--- config.mk ---
export PLATFORM = ihp-sg13g2
export DESIGN_NAME = ref_bram_loader_flat
export DESIGN_NICKNAME = d
export VERILOG_FILES = /design/src/rtl/ref_bram_pkg.sv /design/src/rtl/ref_bram_loader_if.sv /design/src/rtl/ref_bram_wr_stage.sv /design/src/rtl/ref_bram_loader.sv /design/src/flat_wrapper.sv
export SDC_FILE = /design/constraint.sdc
export NUM_CORES = 1
export LEC_CHECK = 0
export ABC_AREA = 1
export BUFFER_PORTS_ARGS = -buffer_cell sg13g2_buf_2
export CORE_ASPECT_RATIO = 0.75
export CORE_MARGIN = 20
export CORE_UTILIZATION = 50
export DETAILED_ROUTE_END_ITERATION = 6
export PLACE_DENSITY = 0.81
export SETUP_SLACK_MARGIN = 0.5
export SYNTH_ARGS = -nofsm -noshare
export SYNTH_HDL_FRONTEND = slang
export SYNTH_SLANG_ARGS = --single-unit
--- constraint.sdc ---
create_clock -name S_AXIS_ACLK -period 5.13 [get_ports S_AXIS_ACLK]
set_clock_uncertainty 0.05 [all_clocks]
set_input_delay 0.7695 -clock S_AXIS_ACLK [delete_from_list [all_inputs] [get_ports S_AXIS_ACLK]]
set_output_delay 0.7695 -clock S_AXIS_ACLK [all_outputs]
set_load 0.05 [all_outputs]
--- src/rtl/ref_bram_pkg.sv ---
// Shared definitions for the reference BRAM loader.
//   state_e : loader FSM encoding (StIdle, StLoad, StDrain, StDone)
//   REAL_LSB / IMAG_LSB / FIELD_W : slice positions of the complex word {imag, real}
//   sat_neg : saturating two's-complement negate of one Q1.31 field
package ref_bram_pkg;

  typedef enum logic [1:0] {
    StIdle,
    StLoad,
    StDrain,
    StDone
  } state_e;

  localparam int unsigned REAL_LSB = 0;
  localparam int unsigned IMAG_LSB = 32;
  localparam int unsigned FIELD_W  = 32;

  // -(-1.0) is not representable in Q1.31; clip it to the largest positive value.
  function automatic logic [FIELD_W-1:0] sat_neg(input logic [FIELD_W-1:0] x);
    logic [FIELD_W-1:0] min_val;
    min_val = {1'b1, {(FIELD_W-1){1'b0}}};
    if (x == min_val) begin
      sat_neg = ~min_val;
    end else begin
      sat_neg = {FIELD_W{1'b0}} - x;
    end
  endfunction

endpackage

--- src/rtl/ref_bram_loader_if.sv ---
// AXI4-Stream bundle carrying the reference sequence into the loader.
//   TDATA  : {imag[63:32], real[31:0]} reference word
//   TSTRB  : byte qualifier (carried, not used by the loader)
//   TLAST  : last word of the sequence
//   TVALID : source has a word
//   TREADY : sink accepts the word
// Modports: master (stream source), slave (loader side).
interface ref_bram_loader_if #(
  parameter int unsigned DATA_W = 64
);

  logic [DATA_W-1:0]   TDATA;
  logic [DATA_W/8-1:0] TSTRB;
  logic                TLAST;
  logic                TVALID;
  logic                TREADY;

  modport master (
    output TDATA,
    output TSTRB,
    output TLAST,
    output TVALID,
    input  TREADY
  );

  modport slave (
    input  TDATA,
    input  TSTRB,
    input  TLAST,
    input  TVALID,
    output TREADY
  );

endinterface

--- src/rtl/ref_bram_wr_stage.sv ---
// One-cycle registered BRAM write stage of the reference loader.
// Optional build macro: REF_CONJ_ON_LOAD_EN stores the complex conjugate {sat(-imag), real}
// instead of the raw stream word.
// Ports:
//   clk, rst          : clock, asynchronous active-high reset
//   wr_en             : accepted beat that must be written this cycle
//   wr_addr, wr_data  : address and raw stream word of that beat
//   BRAM_ADDR/DIN/EN/WE : registered BRAM write port, valid the cycle after the beat
module ref_bram_wr_stage
  import ref_bram_pkg::*;
#(
  parameter int unsigned ADDR_W = 10,
  parameter int unsigned DATA_W = 64
) (
  input  logic              clk,
  input  logic              rst,
  input  logic              wr_en,
  input  logic [ADDR_W-1:0] wr_addr,
  input  logic [DATA_W-1:0] wr_data,
  output logic [ADDR_W-1:0] BRAM_ADDR,
  output logic [DATA_W-1:0] BRAM_DIN,
  output logic              BRAM_EN,
  output logic              BRAM_WE
);

  logic [DATA_W-1:0] din_proc;
  logic [ADDR_W-1:0] addr_q;
  logic [DATA_W-1:0] din_q;
  logic              we_q;

  always_comb begin
`ifdef REF_CONJ_ON_LOAD_EN
    din_proc = {sat_neg(wr_data[IMAG_LSB +: FIELD_W]), wr_data[REAL_LSB +: FIELD_W]};
`else
    din_proc = wr_data;
`endif
  end

  always_ff @(posedge clk or posedge rst) begin
    if (rst) begin
      addr_q <= '0;
      din_q  <= '0;
      we_q   <= 1'b0;
    end else begin
      we_q <= wr_en;
      if (wr_en) begin
        addr_q <= wr_addr;
        din_q  <= din_proc;
      end
    end
  end

  assign BRAM_ADDR = addr_q;
  assign BRAM_DIN  = din_q;
  assign BRAM_EN   = we_q;
  assign BRAM_WE   = we_q;

endmodule

--- src/rtl/ref_bram_loader.sv ---
// AXI4-Stream sink that loads the matched-filter reference sequence into the reference BRAM.
// Software pulses ARM with LOAD_LEN; words land at addresses 0..LOAD_LEN-1, then LOAD_DONE is
// raised with ERR_SHORT / ERR_LONG reporting a TLAST position mismatch.
// Optional build macro: REF_CONJ_ON_LOAD_EN (store conjugated words, see ref_bram_wr_stage).
// Ports:
//   S_AXIS_ACLK, S_AXIS_ARESET : clock, asynchronous active-high reset
//   ARM, LOAD_LEN              : load start pulse and word count (clamped to BRAM depth)
//   s_axis                     : stream input (slave modport)
//   BRAM_ADDR/DIN/EN/WE        : BRAM write port
//   LOAD_BUSY, LOAD_DONE       : status
//   ERR_SHORT, ERR_LONG        : TLAST early / missing on the final word
module ref_bram_loader
  import ref_bram_pkg::*;
#(
  parameter int unsigned BRAM_DEPTH_BITS      = 10,
  parameter int unsigned C_S_AXIS_TDATA_WIDTH = 64
) (
  input  logic                            S_AXIS_ACLK,
  input  logic                            S_AXIS_ARESET,
  input  logic                            ARM,
  input  logic [BRAM_DEPTH_BITS:0]        LOAD_LEN,
  ref_bram_loader_if.slave                s_axis,
  output logic [BRAM_DEPTH_BITS-1:0]      BRAM_ADDR,
  output logic [C_S_AXIS_TDATA_WIDTH-1:0] BRAM_DIN,
  output logic                            BRAM_EN,
  output logic                            BRAM_WE,
  output logic                            LOAD_BUSY,
  output logic                            LOAD_DONE,
  output logic                            ERR_SHORT,
  output logic                            ERR_LONG
);

  localparam int unsigned LenW = BRAM_DEPTH_BITS + 1;
  localparam logic [LenW-1:0] FullLen = {1'b1, {BRAM_DEPTH_BITS{1'b0}}};
  localparam logic [LenW-1:0] LenOne  = {{BRAM_DEPTH_BITS{1'b0}}, 1'b1};
  localparam logic [BRAM_DEPTH_BITS-1:0] CntOne = {{(BRAM_DEPTH_BITS-1){1'b0}}, 1'b1};

  state_e                     state_q, state_d;
  logic [BRAM_DEPTH_BITS-1:0] cnt_q, cnt_d;
  logic [LenW-1:0]            len_q, len_d;
  logic                       err_short_q, err_short_d;
  logic                       err_long_q, err_long_d;
  logic                       tready_q, tready_d;

  logic            beat;
  logic            arm_ok;
  logic            at_last;
  logic            wr_en;
  logic [LenW-1:0] len_clamped;
  logic            unused_tstrb;

  assign unused_tstrb = ^s_axis.TSTRB;

  assign beat        = s_axis.TVALID & tready_q;
  assign arm_ok      = ARM & (LOAD_LEN != '0);
  assign len_clamped = (LOAD_LEN > FullLen) ? FullLen : LOAD_LEN;
  // len_q >= 1 whenever this is consulted, so len_q - 1 never underflows.
  assign at_last     = ({1'b0, cnt_q} == (len_q - LenOne));

  // State register.
  always_ff @(posedge S_AXIS_ACLK or posedge S_AXIS_ARESET) begin
    if (S_AXIS_ARESET) begin
      state_q     <= StIdle;
      cnt_q       <= '0;
      len_q       <= '0;
      err_short_q <= 1'b0;
      err_long_q  <= 1'b0;
      tready_q    <= 1'b0;
    end else begin
      state_q     <= state_d;
      cnt_q       <= cnt_d;
      len_q       <= len_d;
      err_short_q <= err_short_d;
      err_long_q  <= err_long_d;
      tready_q    <= tready_d;
    end
  end

  // Next-state logic.
  always_comb begin
    state_d     = state_q;
    cnt_d       = cnt_q;
    len_d       = len_q;
    err_short_d = err_short_q;
    err_long_d  = err_long_q;
    unique case (state_q)
      StIdle, StDone: begin
        if (arm_ok) begin
          state_d     = StLoad;
          cnt_d       = '0;
          len_d       = len_clamped;
          err_short_d = 1'b0;
          err_long_d  = 1'b0;
        end
      end
      StLoad: begin
        if (beat) begin
          if (at_last) begin
            // Counter holds at len-1 so the address never wraps.
            if (s_axis.TLAST) begin
              state_d = StDone;
            end else begin
              err_long_d = 1'b1;
              state_d    = StDrain;
            end
          end else begin
            cnt_d = cnt_q + CntOne;
            if (s_axis.TLAST) begin
              err_short_d = 1'b1;
              state_d     = StDone;
            end
          end
        end
      end
      StDrain: begin
        if (beat && s_axis.TLAST) begin
          state_d = StDone;
        end
      end
      default: state_d = StIdle;
    endcase
  end

  // Outputs. TREADY is registered from the next state so it tracks the state register exactly.
  always_comb begin
    tready_d  = (state_d == StLoad) || (state_d == StDrain);
    wr_en     = beat && (state_q == StLoad);
    LOAD_BUSY = (state_q == StLoad) || (state_q == StDrain);
    LOAD_DONE = (state_q == StDone);
  end

  assign s_axis.TREADY = tready_q;
  assign ERR_SHORT     = err_short_q;
  assign ERR_LONG      = err_long_q;

  ref_bram_wr_stage #(
    .ADDR_W (BRAM_DEPTH_BITS),
    .DATA_W (C_S_AXIS_TDATA_WIDTH)
  ) u_wr_stage (
    .clk       (S_AXIS_ACLK),
    .rst       (S_AXIS_ARESET),
    .wr_en     (wr_en),
    .wr_addr   (cnt_q),
    .wr_data   (s_axis.TDATA),
    .BRAM_ADDR (BRAM_ADDR),
    .BRAM_DIN  (BRAM_DIN),
    .BRAM_EN   (BRAM_EN),
    .BRAM_WE   (BRAM_WE)
  );

endmodule

--- src/flat_wrapper.sv ---
// flat-port wrapper written by rule: the top's interface ports become plain ports
module ref_bram_loader_flat import ref_bram_pkg::*;
#(
  parameter int unsigned BRAM_DEPTH_BITS      = 10,
  parameter int unsigned C_S_AXIS_TDATA_WIDTH = 64
)
  (S_AXIS_ACLK, S_AXIS_ARESET, ARM, LOAD_LEN, BRAM_ADDR, BRAM_DIN, BRAM_EN, BRAM_WE, LOAD_BUSY, LOAD_DONE, ERR_SHORT, ERR_LONG, s_axis_TDATA, s_axis_TSTRB, s_axis_TLAST, s_axis_TVALID, s_axis_TREADY);
  ref_bram_loader_if #(.DATA_W(64)) s_axis_i ();
  input  logic S_AXIS_ACLK;
  input  logic S_AXIS_ARESET;
  input  logic ARM;
  input  logic [BRAM_DEPTH_BITS:0] LOAD_LEN;
  output logic [BRAM_DEPTH_BITS-1:0] BRAM_ADDR;
  output logic [C_S_AXIS_TDATA_WIDTH-1:0] BRAM_DIN;
  output logic BRAM_EN;
  output logic BRAM_WE;
  output logic LOAD_BUSY;
  output logic LOAD_DONE;
  output logic ERR_SHORT;
  output logic ERR_LONG;
  input wire logic [$bits(s_axis_i.TDATA)-1:0] s_axis_TDATA;
  input wire logic [$bits(s_axis_i.TSTRB)-1:0] s_axis_TSTRB;
  input wire logic [$bits(s_axis_i.TLAST)-1:0] s_axis_TLAST;
  input wire logic [$bits(s_axis_i.TVALID)-1:0] s_axis_TVALID;
  output wire logic [$bits(s_axis_i.TREADY)-1:0] s_axis_TREADY;
  assign s_axis_i.TDATA = s_axis_TDATA;
  assign s_axis_i.TSTRB = s_axis_TSTRB;
  assign s_axis_i.TLAST = s_axis_TLAST;
  assign s_axis_i.TVALID = s_axis_TVALID;
  assign s_axis_TREADY = s_axis_i.TREADY;
  ref_bram_loader #(.BRAM_DEPTH_BITS(BRAM_DEPTH_BITS), .C_S_AXIS_TDATA_WIDTH(C_S_AXIS_TDATA_WIDTH)) u_core (.S_AXIS_ACLK(S_AXIS_ACLK), .S_AXIS_ARESET(S_AXIS_ARESET), .ARM(ARM), .LOAD_LEN(LOAD_LEN), .s_axis(s_axis_i), .BRAM_ADDR(BRAM_ADDR), .BRAM_DIN(BRAM_DIN), .BRAM_EN(BRAM_EN), .BRAM_WE(BRAM_WE), .LOAD_BUSY(LOAD_BUSY), .LOAD_DONE(LOAD_DONE), .ERR_SHORT(ERR_SHORT), .ERR_LONG(ERR_LONG));
endmodule
==> Flow_metrics.wiki, run 1 <==
{| class="wikitable"
! Metric !! Value
|-
| Pins over their fanout limit || 1
|-
| Clock tree from TritonCTS || built
|-
| DP Wirelength || between 10000 and 15000 um
|-
| Internal power summed over all cells || 2.52 mW
|-
| Max VDD drop || 4900 uV
|-
| Number of core rows || 28
|-
| IO buf count || 160
|-
| H-Tree Depth || 4
|-
| Average detailed-routed wire length per instance || 27.6 um
|-
| Total Power || between 3 and 4 mW
|-
| Cell depth of the worst min-delay path || 2
|-
| Number of buffers added for setup after CTS || 0
|-
| Top-Level Pins || 169
|-
| Gate Count Post-Synth || between 300 and 400
|-
| Cell Area, Synth || about 0.008 mm^2
|-
| Sum of routed wire length over all layers || 16700 um
|-
| CTS sink cnt || 101
|-
| Maximum fanout along the worst path || 8
|-
| Endpoint required time on the critical path || 5.25 ns
|-
| CP Launch Point || s_axis_TVALID
|-
| Total count of hold-check failures in the final report || 0
|-
| Cell at the slowest stage of the critical path || sg13g2_buf_1
|-
| Ratio of total power to cell area || between 300 and 400 mW/mm^2
|-
| Part of the power in combinational logic || 36.6%
|-
| Drt via density || around 5.5
|-
| Final-stage net count || 684
|-
| Chip width || 186 um
|-
| Crit path arrival time || 2.29 ns
|-
| Clock latency reported for the late side of the worst-skew pair || 0.29 ns
|-
| Element type at the critical path end || register
|-
| GRT Total Usage || around 8%
|-
| Most common cell after layout, fill and taps aside || sg13g2_buf_2
|-
| Clk network pwr share || about a fifth
|-
| First-pass GRT wire length || 25400 um
|-
| Proportion of layout cells with a drive suffix above 1 || 30.9%
|-
| Number of global-route vias before repair || 3656
|-
| Vias || 3335
|-
| Diode insertion count for antenna repair || 0
|-
| Starting DRT DRC Count || approximately 140
|-
| Initial core utilization || 51.7%
|-
| Count of max-cap constraint violations || 0
|-
| Post-synth top area share || 62.1%
|-
| Final Worst Setup Slack || 2.96 ns
|-
| Post-route clock period utilization || 42.2%
|-
| TritonCTS buffer count || 17
|-
| Type of the setup path with the least slack || in2reg
|-
| DIE HEIGHT || 149 um
|-
| Routability congestion estimate || roughly 0.55
|-
| Overflow left after global routing || 0
|-
| Area leader, netlist || sg13g2_dfrbpq_1
|-
| Seq pwr share || around 45%
|-
| Crit-path max cell delay || between 0.2 and 0.3 ns
|-
| Pin count of the biggest net entering global routing || 17
|-
| Syn Nets || between 400 and 500
|-
| Cell chain of the critical path || buf_2, nand2_1, nor2_1, buf_1, buf_1, buf_1, buf_1, mux2_1
|-
| FMAX || 461 MHz
|-
| Worst flop-to-flop path startpoint || u_core.state_q[0]$_DFF_PP0_
|-
| Remaining design rule violation count || 0
|-
| Layout-stage area growth over the synthesis result || 30.0%
|-
| Setup slack on the worst flop-to-flop path || 3.02 ns
|-
| Most used cells in the layout excluding fill and tap cells || sg13g2_buf_2, sg13g2_dfrbpq_1, sg13g2_nand2_1, sg13g2_mux2_1, sg13g2_inv_1
|-
| Violated checks || max-fanout violations
|-
| Post-CTS clock slew at the launch and capture registers of the worst setup and hold paths || 0.03 ns
|-
| Tightest hold margin || approximately 0.24 ns
|-
| Final design utilization || 67.3%
|-
| Mean instance size in the synthesized netlist || 20.1 um^2
|-
| Hold-fix buffer count after cts || 0
|-
| Min-Delay Startpoint || u_core.ERR_SHORT$_DFFE_PP0P_
|-
| Switching Power || 1.26 mW
|-
| Register-to-Register Path Depth || 9
|-
| Time the final worst path needs with I/O delays and setup || ~2.2 ns
|-
| Setup repair after global routing missed its margin || false
|-
| Count of endpoints failing setup in the final report || 0
|-
| Worst Setup Slack post-DPL || 2.69 ns
|-
| DRT Pass-1 Iters || 4
|-
| Root buffer cell || sg13g2_buf_8
|-
| Worst hold path type || reg2reg
|-
| CP startpoint kind || input port
|-
| Resize count post-CTS || 0
|-
| Most frequent cell on the critical path || sg13g2_buf_1
|-
| Core footprint || 0.0154 mm^2
|-
| Total Die Area || 0.0277 mm^2
|-
| Total negative slack for setup checks || 0 ns
|-
| Leakage power || between 300 and 400 nW
|-
| DRT antenna net count || 0
|-
| Most area-consuming cells after synthesis || sg13g2_dfrbpq_1, sg13g2_mux2_1, sg13g2_nand2_1
|-
| Maximum clock path buffer count || 2
|-
| Initial antenna violation count || 0
|-
| Tapcells || 0
|-
| Relative slew slack || 88.0%
|-
| Total of flip-flops plus latches after synthesis || 101
|-
| Transition time at the pin with the least slew margin || roughly 0.3 ns
|-
| Warning count from the yosys run || 1
|-
| Proportion of synthesized chip area in sequential cells || 62.1%
|-
| Net Sw Frac || 33.4%
|-
| Pins over their slew limit || 0
|-
| Number of distinct library cell variants in the gate-level netlist after synthesis || 26
|-
| Status || finished, violations left
|}
## worst max-delay path, delay by kind of cell
| family | cells | cell delay [ns] |
|---|---|---|
| multiplexers | 1 | 0.23 |
| AND/OR/NAND/NOR | 2 | 0.29 |
| buffers and inverters | 5 | 0.99 |
## worst paths after layout
| check | end |
|---|---|
| worst max-delay path | u_core.u_wr_stage.BRAM_DIN[26]$_DFFE_PP0P_ |
| worst min-delay path | u_core.ERR_SHORT$_DFFE_PP0P_ |
| worst max register to register | u_core.u_wr_stage.BRAM_DIN[26]$_DFFE_PP0P_ |
| worst min register to register | u_core.ERR_SHORT$_DFFE_PP0P_ |
| max in group asynchronous | u_core.u_wr_stage.BRAM_DIN[49]$_DFFE_PP0P_ |
| min in group asynchronous | u_core.cnt_q[5]$_DFFE_PP0P_ |
## cell usage after synthesis (all sizes together)
cell type	instances
nand2	67
inv	41
a22oi	1
a21oi	18
nand4	2
a21o	1
nor2	34
dfrbpq	101
nor2b	3
nand2b	2
xnor2	7
mux2	64
nor3	2
o21ai	19
nand3	19
or4	1
nor4	1
buf	13
## layer usage
layer	global-route usage (%)	share of wire (%)	up-vias	wire length (um)
Metal1	-	-	1795	-
Metal2	19.0	50	1512	8300
Metal3	14.0	49	28	8210
Metal4	0	0.98	0	163
Metal5	0	0	-	0
## metrics by stage
| step | instance area, um^2 | instances |
|---|---|---|
| 2_1_floorplan | 7970 | 396 |
| 3_3_place_gp | 9550 | 577 |
| 3_5_place_dp | 9550 | 577 |
| 4_1_cts | 10400 | 605 |
| 5_1_grt | 10400 | 605 |
| 6_report | 10400 | 605 |
## flip-flops by register name (all words and copies together) (netlist names)
signal                       cells
u_core.cnt_q                    10
u_core.ERR_LONG                  1
u_core.ERR_SHORT                 1
u_core.u_wr_stage.BRAM_EN        1
u_core.len_q                    11
u_core.state_q                   2
u_core.u_wr_stage.BRAM_ADDR     10
u_core.u_wr_stage.BRAM_DIN      64
u_core.s_axis.TREADY             1
## layout make-up
class,count,area (um^2)
Clock buffer,17,749
Clock inverter,11,59.9
Fill cell,736,5040
Inverter,41,227
Multi-Input combinational cell,241,2670
Sequential cell,101,4950
Timing Repair Buffer,194,1700
## logic make-up (layout without fill, tap and decap cells)
kind of cell,Yosys count,count (layout),share of synthesized area [%]
flip-flops,101,101,62.1
AO/OA/AOI/OAI,39,39,4.51
multiplexers,64,64,14.6
buffers and inverters,54,263,4.33
AND/OR/NAND/NOR,131,131,13.2
XOR/XNOR,7,7,1.28
## power by group through the flow
| stage | combinational, mW | sequential, mW | clock, mW |
|---|---|---|---|
| global route | 1.48 | 1.72 | 0.743 |
| CTS | 1.40 | 1.70 | 0.715 |
| global placement | 1.37 | 1.69 | 0 |
| detailed placement | 1.39 | 1.70 | 0 |
| floorplan | 0.506 | 2.18 | 0 |
| finish | 1.38 | 1.69 | 0.707 |
Note: power is estimated with default switching activity, not from simulation.
==> run 2, diff against run 1 <==
==> constraint.sdc (replaced) <==
create_clock -name S_AXIS_ACLK -period 2.1 [get_ports S_AXIS_ACLK]
set_clock_uncertainty 0.05 [all_clocks]
set_input_delay 0.315 -clock S_AXIS_ACLK [delete_from_list [all_inputs] [get_ports S_AXIS_ACLK]]
set_output_delay 0.315 -clock S_AXIS_ACLK [all_outputs]
set_load 0.05 [all_outputs]
==> run 2 against run 1 <==
Effect of this change:
- the run still ends with max-fanout violations unresolved
- worst setup slack got worse by 2.5 ns
- sequential power rose by 150%
- core utilization up 1.4 points
- sequential share of layout area down 0.95 points
- global-route usage decreased by 0.054 points
- total power grew to 2.5 times the previous value
- clock power rose by 140%
- critical path depth grew 8
- largest cell class unchanged
==> Flow_metrics.wiki, run 2 (synthesis gave the netlist of run 1 again) <==
{| class="wikitable"
! Metric !! Value
|-
| Most frequent cell on the critical path || sg13g2_nand2_1
|-
| Starting DRT DRC Count || 164 (+21%)
|-
| Net Sw Frac || 33.4% (+0.059 points)
|-
| Sum of routed wire length over all layers || 17200 um (+3.1%)
|-
| Overflow left after global routing || 0 (unchanged)
|-
| Clk network pwr share || 18.2% (-0.5 points)
|-
| GRT Total Usage || 8.07% (-0.054 points)
|-
| Routed wire length on Metal4 || 237 um (+45%)
|-
| DRT Pass-1 Iters || 4 (unchanged)
|-
| Most used cells in the layout excluding fill and tap cells || sg13g2_buf_2, sg13g2_dfrbpq_1, sg13g2_mux2_1
|-
| Sequential cell area || 0.00495 mm^2 (about the same)
|-
| Cell area reported after detailed placement || 0.00958 mm^2 (+0.36%)
|-
| Maximum fanout along the worst path || 8 (unchanged)
|-
| Clock latency reported for the late side of the worst-skew pair || 0.29 ns (about the same)
|-
| Final Worst Setup Slack || 0.492 ns (-2.47 ns)
|-
| Chip width || 186 um (unchanged)
|-
| Initial core utilization || 51.7% (unchanged)
|-
| Transition time at the pin with the least slew margin || 0.239 ns (-0.0606 ns)
|-
| Post-route cell area || 0.0106 mm^2 (+2.1%)
|-
| Max FFs per register || 64 (unchanged)
|-
| H-Tree Depth || 4 (unchanged)
|-
| Type of the setup path with the least slack || reg2reg
|-
| IO buf count || 160 (unchanged)
|-
| Cell at the slowest stage of the critical path || sg13g2_dfrbpq_1
|-
| Register-to-Register Path Depth || 16 (+7)
|-
| Min-Delay Startpoint || LOAD_LEN[9]
|-
| CTS sink cnt || 101 (unchanged)
|-
| Fillers || 652 (-11%)
|-
| Count of endpoints failing setup in the final report || 0 (unchanged)
|-
| Vias || 3476 (+4.2%)
|-
| Maximum clock path buffer count || 2 (unchanged)
|-
| Total Power || 9.46 mW (+150%)
|-
| Violated checks || max-fanout violations
|-
| Endpoint required time on the critical path || 2.21 ns (-3.04 ns)
|-
| Average detailed-routed wire length per instance || 28.0 um (+1.5%)
|-
| Internal power summed over all cells || 6.30 mW (+150%)
|-
| Count of max-cap constraint violations || 0 (unchanged)
|-
| First-pass GRT wire length || 24900 um (-2.0%)
|-
| CP startpoint kind || register
|-
| Number of core rows || 28 (unchanged)
|-
| Metal2 layer wirelength in the final routing || 9250 um (+12%)
|-
| FMAX || 622 MHz
|-
| Initial antenna violation count || 0 (unchanged)
|-
| Worst hold path type || in2reg
|-
| DIE HEIGHT || 149 um (unchanged)
|-
| Proportion of layout cells with a drive suffix above 1 || 35.4% (+4.5 points)
|-
| Leakage power || 395 nW (+0.56%)
|-
| DRT antenna net count || 0 (unchanged)
|-
| Relative slew slack || 90.5% (+2.4 points)
|-
| TritonCTS buffer count || 17 (unchanged)
|-
| Tapcells || 0 (unchanged)
|-
| Cell depth of the worst min-delay path || 3 (+1)
|-
| Final-stage net count || 694 (+1.5%)
|-
| Status || finished, violations left
|-
| Cell chain of the critical path || inv_1, nand4_1, buf_4, buf_8, nand2_1, nand2_1, xnor2_1, nand2_1, nor2_1, nand2_1, nor2b_2, nand2_2, nand2_2, nand2_2, buf_8, o21ai_1
|-
| Routed length on Metal3 || 7710 um (-6.1%)
|-
| Pin count of the biggest net entering global routing || 17 (unchanged)
|-
| Setup repair after global routing missed its margin || true
|-
| Post-CTS clock slew at the launch and capture registers of the worst setup and hold paths || 0.03 ns (about the same)
|-
| Worst flop-to-flop path startpoint || u_core.len_q[4]$_DFFE_PP0P_
|-
| Pins over their fanout limit || 1 (unchanged)
|-
| Part of the power in combinational logic || 37.9% (+1.3 points)
|-
| Number of global-route vias before repair || 3617 (-1.1%)
|-
| Drt via density || 5.65 (+2.5%)
|-
| Root buffer cell || sg13g2_buf_8
|-
| Hold-fix buffer count after cts || 0 (unchanged)
|-
| Ratio of total power to cell area || 895 mW/mm^2 (+140%)
|-
| Crit-path max cell delay || 0.19 ns (-0.09 ns)
|-
| Time the final worst path needs with I/O delays and setup || about 1.6 ns
|-
| Pins over their slew limit || 0 (unchanged)
|-
| Total Die Area || 0.0277 mm^2 (unchanged)
|-
| Core footprint || 0.0154 mm^2 (unchanged)
|-
| Total negative slack for setup checks || 0 ns (unchanged)
|-
| DP Wirelength || 13300 um (-0.82%)
|-
| Switching Power || 3.16 mW (+150%)
|-
| Routability congestion estimate || 0.546 (-0.58%)
|-
| Crit path arrival time || 1.72 ns (-0.57 ns)
|-
| Setup slack on the worst flop-to-flop path || 0.49 ns (-2.53 ns)
|-
| Seq pwr share || 43.9% (-0.9 points)
|-
| Clock tree from TritonCTS || built
|-
| Worst hold path endpoint || u_core.len_q[9]$_DFFE_PP0P_
|-
| Multi-input logic area || 0.00270 mm^2 (+1.2%)
|-
| Remaining design rule violation count || 0 (unchanged)
|-
| Diode insertion count for antenna repair || 0 (unchanged)
|-
| Most common cell after layout, fill and taps aside || sg13g2_buf_2
|-
| Layout-stage area growth over the synthesis result || 32.7%
|-
| Post-route clock period utilization || 76.6%
|-
| Max VDD drop || 12900 uV (+160%)
|-
| Total count of hold-check failures in the final report || 0 (unchanged)
|-
| Capture instance of the worst register-to-register path || u_core.cnt_q[3]$_DFFE_PP0P_
|-
| Element type at the critical path end || register
|-
| Worst Setup Slack post-DPL || 0.309 ns (-2.38 ns)
|-
| Top-Level Pins || 169 (unchanged)
|}
-- run 2: repair_timing --
| item | in CTS | in global routing |
|---|---|---|
| endpoints found under the setup margin | 21 | 55 |
| setup buffers | 4 | 5 |
| pin swaps | 4 | 8 |
| gates resized for setup | 7 | 16 |
-- run 2: power groups by stage --
stage	clock, mW	sequential (mW)	combinational, mW
3_3_place_gp	0	4.12	3.35
6_report	1.73	4.15	3.58
5_1_grt	1.81	4.22	3.80
3_5_place_dp	0	4.16	3.40
2_1_floorplan	0	5.32	1.24
4_1_cts	1.75	4.15	3.48
-- run 2: stage by stage --
step                      hold slack, ns  util [%]  std cells
after floorplan                    0.235         -        396
after global placement             0.225      62.2        578
after detailed placement           0.224      62.2        578
after CTS                          0.128      67.9        610
after global routing               0.129      68.7        615
final                              0.146      68.7        615
-- run 2: cell type report --
cell class	instances	share of cell area [%]
Clock buffer	17	7.09
Timing Repair Buffer	204	17.7
Clock inverter	11	0.566
Sequential cell	101	46.8
Multi-Input combinational cell	241	25.6
Inverter	41	2.21
-- run 2: critical path, delay by kind of cell (launching register included) --
kind	cells	cell delay, ns
compound gates	1	0.09
xor+xnor	1	0.07
buf+inv	4	0.36
flops	1	0.19
simple gates	10	0.71
-- run 2: how the worst max path moves through the flow --
stage	startpoint	to	slack (ns)
after detailed placement	u_core.len_q[1]$_DFFE_PP0P_	u_core.cnt_q[3]$_DFFE_PP0P_	0.31
after global routing	u_core.len_q[4]$_DFFE_PP0P_	u_core.cnt_q[2]$_DFFE_PP0P_	0.38
after CTS	u_core.len_q[0]$_DFFE_PP0P_	u_core.cnt_q[4]$_DFFE_PP0P_	0.50
after floorplan	S_AXIS_ARESET	u_core.ERR_LONG$_DFFE_PP0P_	0.64
after global placement	u_core.len_q[1]$_DFFE_PP0P_	u_core.cnt_q[4]$_DFFE_PP0P_	0.37
final	u_core.len_q[4]$_DFFE_PP0P_	u_core.cnt_q[3]$_DFFE_PP0P_	0.49
-- run 2: metal layers --
metal	GRT usage (%)	part of all wire (%)	vias up
Metal1	-	-	1813
Metal2	20.1	54	1631
Metal3	13.0	45	32
Metal4	0	1.4	0
Metal5	0	0	-
==> run 3, diff against run 2 <==
==> constraint.sdc (replaced) <==
create_clock -name S_AXIS_ACLK -period 1.51 [get_ports S_AXIS_ACLK]
set_clock_uncertainty 0.05 [all_clocks]
set_input_delay 0.2265 -clock S_AXIS_ACLK [delete_from_list [all_inputs] [get_ports S_AXIS_ACLK]]
set_output_delay 0.2265 -clock S_AXIS_ACLK [all_outputs]
set_load 0.05 [all_outputs]
==> run 3 against run 2 <==
Effect of this change:
- the run ends with max-fanout violations, negative setup slack unresolved
- highest routed layer unchanged
- via count is 9.9% higher
- first-iteration DRC count is 21% higher
- clock-buffer cell count is 4 higher
- combinational power is 74% higher
- non-clock buffer count is 61 higher
==> Flow_metrics.wiki, run 3 (synthesis gave the netlist of run 1 again) <==
{| class="wikitable"
! Metric !! Value
|-
| Status || finished, violations left
|-
| Violated checks || max-fanout violations, negative setup slack
|-
| Element type at the critical path end || register
|-
| Average detailed-routed wire length per instance || 28.5 um (+1.8%)
|-
| Overflow left after global routing || 0 (unchanged)
|-
| Maximum clock path buffer count || 2 (unchanged)
|-
| Core footprint || 0.0154 mm^2 (unchanged)
|-
| Final design utilization || 78.6% (+9.9 points)
|-
| Drt via density || 5.62 (-0.63%)
|-
| Pins over their slew limit || 0 (unchanged)
|-
| Fillers || 533 (-18%)
|-
| Setup repair after global routing missed its margin || true
|-
| IO buf count || 160 (unchanged)
|-
| Total count of hold-check failures in the final report || 0 (unchanged)
|-
| Crit path arrival time || 1.81 ns (+0.09 ns)
|-
| Diode insertion count for antenna repair || 0 (unchanged)
|-
| Initial core utilization || 51.7% (unchanged)
|-
| DIE HEIGHT || 149 um (unchanged)
|-
| First-pass GRT wire length || 27800 um (+12%)
|-
| Routability congestion estimate || 0.544 (-0.35%)
|-
| Endpoint required time on the critical path || 1.63 ns (-0.58 ns)
|-
| Proportion of layout cells with a drive suffix above 1 || 41.9% (+6.5 points)
|-
| Vias || 3819 (+9.9%)
|-
| Number of global-route vias before repair || 3788 (+4.7%)
|-
| Min-Delay Startpoint || LOAD_LEN[6]
|-
| Post-route clock period utilization || 111% (+35 points)
|-
| Capture instance of the worst register-to-register path || u_core.cnt_q[1]$_DFFE_PP0P_
|-
| Total Die Area || 0.0277 mm^2 (unchanged)
|-
| Most used cells in the layout excluding fill and tap cells || sg13g2_buf_2, sg13g2_dfrbpq_1, sg13g2_buf_1
|-
| DRT Pass-1 Iters || 4 (unchanged)
|-
| Chip width || 186 um (unchanged)
|-
| Relative slew slack || 90.4% (about the same)
|-
| TritonCTS buffer count || 17 (unchanged)
|-
| Top-Level Pins || 169 (unchanged)
|-
| Max FFs per register || 64 (unchanged)
|-
| Number of core rows || 28 (unchanged)
|-
| Root buffer cell || sg13g2_buf_8
|-
| Worst hold path type || in2reg
|-
| Maximum fanout along the worst path || 5 (-3)
|-
| Worst flop-to-flop path startpoint || u_core.len_q[1]$_DFFE_PP0P_
|-
| Pin count of the biggest net entering global routing || 17 (unchanged)
|-
| Hold-fix buffer count after cts || 0 (unchanged)
|-
| Register-to-Register Path Depth || 18 (+2)
|-
| Worst Setup Slack post-DPL || -0.0818 ns (-0.391 ns)
|-
| CP startpoint kind || register
|-
| Remaining design rule violation count || 0 (unchanged)
|-
| Ratio of total power to cell area || 1200 mW/mm^2 (+34%)
|-
| Cell chain of the critical path || nor2_2, nand3_1, buf_1, nand2_1, nand2_2, xnor2_1, nor2_1, nand2_1, nor2_1, nand2_1, nor2b_2, nand2_2, nand2_2, nand2_2, buf_2, buf_1, nand3_1, nand2_1
|-
| Tightest hold margin || 0.0510 ns (-0.0950 ns)
|-
| Total Power || 14.5 mW (+53%)
|-
| GRT Total Usage || 8.98% (+0.91 points)
|-
| Starting DRT DRC Count || 198 (+21%)
|-
| Clock tree from TritonCTS || built
|-
| Count of endpoints failing setup in the final report || 14 (+14)
|-
| CTS sink cnt || 101 (unchanged)
|-
| Setup slack on the worst flop-to-flop path || -0.17 ns (-0.67 ns)
|-
| Transition time at the pin with the least slew margin || 0.240 ns (+0.000390 ns)
|-
| Cell depth of the worst min-delay path || 3 (unchanged)
|-
| Leakage power || 344 nW (-13%)
|-
| Count of max-cap constraint violations || 0 (unchanged)
|-
| Final-stage net count || 755 (+8.8%)
|-
| Worst hold path endpoint || u_core.len_q[6]$_DFFE_PP0P_
|-
| H-Tree Depth || 4 (unchanged)
|-
| Post-CTS clock slew at the launch and capture registers of the worst setup and hold paths || 0.03 ns (about the same)
|-
| Layout-stage area growth over the synthesis result || 51.8%
|-
| Total negative slack for setup checks || -1.45 ns (-1.45 ns)
|-
| Max VDD drop || 12300 uV (-5.0%)
|-
| Clock latency reported for the late side of the worst-skew pair || 0.29 ns (about the same)
|-
| Time the final worst path needs with I/O delays and setup || 1.68 ns (+0.0752 ns)
|-
| FMAX || 594 MHz (-4.5%)
|-
| DP Wirelength || 13600 um (+2.6%)
|-
| Pins over their fanout limit || 1 (unchanged)
|-
| Most common cell after layout, fill and taps aside || sg13g2_buf_2
|-
| Tapcells || 0 (unchanged)
|-
| Sum of routed wire length over all layers || 19400 um (+13%)
|-
| Crit-path max cell delay || 0.20 ns (about the same)
|-
| Cell at the slowest stage of the critical path || sg13g2_dfrbpq_2
|-
| Initial antenna violation count || 0 (unchanged)
|-
| Type of the setup path with the least slack || reg2reg
|-
| Final Worst Setup Slack || -0.173 ns (-0.665 ns)
|-
| DRT antenna net count || 0 (unchanged)
|}
==> run 3: layer usage <==
layer	wire [um]	part of all wire, %	global-route usage (%)
Metal2	9720	50	21.7
Metal3	8980	46	14.9
Metal4	664	3.4	0
Metal5	0	0	0
==> run 3: worst max-delay path: cells and delay by family (launching register included) <==
| kind | cells | cell delay, ns |
|---|---|---|
| buf+inv | 3 | 0.29 |
| xor+xnor | 1 | 0.09 |
| simple gates | 14 | 0.93 |
| flops | 1 | 0.20 |
==> run 3: power breakdown <==
group / switching [mW] / internal [mW]
Sequential: 0.465 / 5.33
Combinational: 3.50 / 2.73
Clock: 0.799 / 1.64
==> run 3: repair_timing <==
item,4_1_cts,5_1_grt
setup endpoints to repair,102,102
pin swaps,20,14
setup buffers,22,17
gates resized for setup,96,36
==> run 3: cell type report <==
class	instances	area, um^2	area share [%]
Inverter	41	254	2.10
Multi-Input combinational cell	241	2860	23.7
Timing Repair Buffer	265	3180	26.3
Clock inverter	11	59.9	0.495
Sequential cell	101	4960	41.0
Clock buffer	21	778	6.44
==> run 3: metrics by stage <==
step / instances / cell area, um^2
2_1_floorplan: 396 / 8040
5_1_grt: 680 / 12100
6_report: 680 / 12100
4_1_cts: 663 / 11800
3_3_place_gp: 609 / 9880
3_5_place_dp: 609 / 9880
==> run 3: worst max-delay path by stage <==
stage / startpoint / to / slack, ns / cells past startpoint
floorplan: u_core.len_q[1]$_DFFE_PP0P_ / u_core.cnt_q[1]$_DFFE_PP0P_ / 0.07 / 15
global route: u_core.len_q[1]$_DFFE_PP0P_ / u_core.cnt_q[1]$_DFFE_PP0P_ / -0.31 / 17
global placement: u_core.len_q[1]$_DFFE_PP0P_ / u_core.cnt_q[4]$_DFFE_PP0P_ / -0.03 / 15
detailed placement: u_core.len_q[1]$_DFFE_PP0P_ / u_core.cnt_q[2]$_DFFE_PP0P_ / -0.08 / 17
finish: u_core.len_q[1]$_DFFE_PP0P_ / u_core.cnt_q[1]$_DFFE_PP0P_ / -0.17 / 18
CTS: u_core.len_q[1]$_DFFE_PP0P_ / u_core.cnt_q[2]$_DFFE_PP0P_ / -0.06 / 15
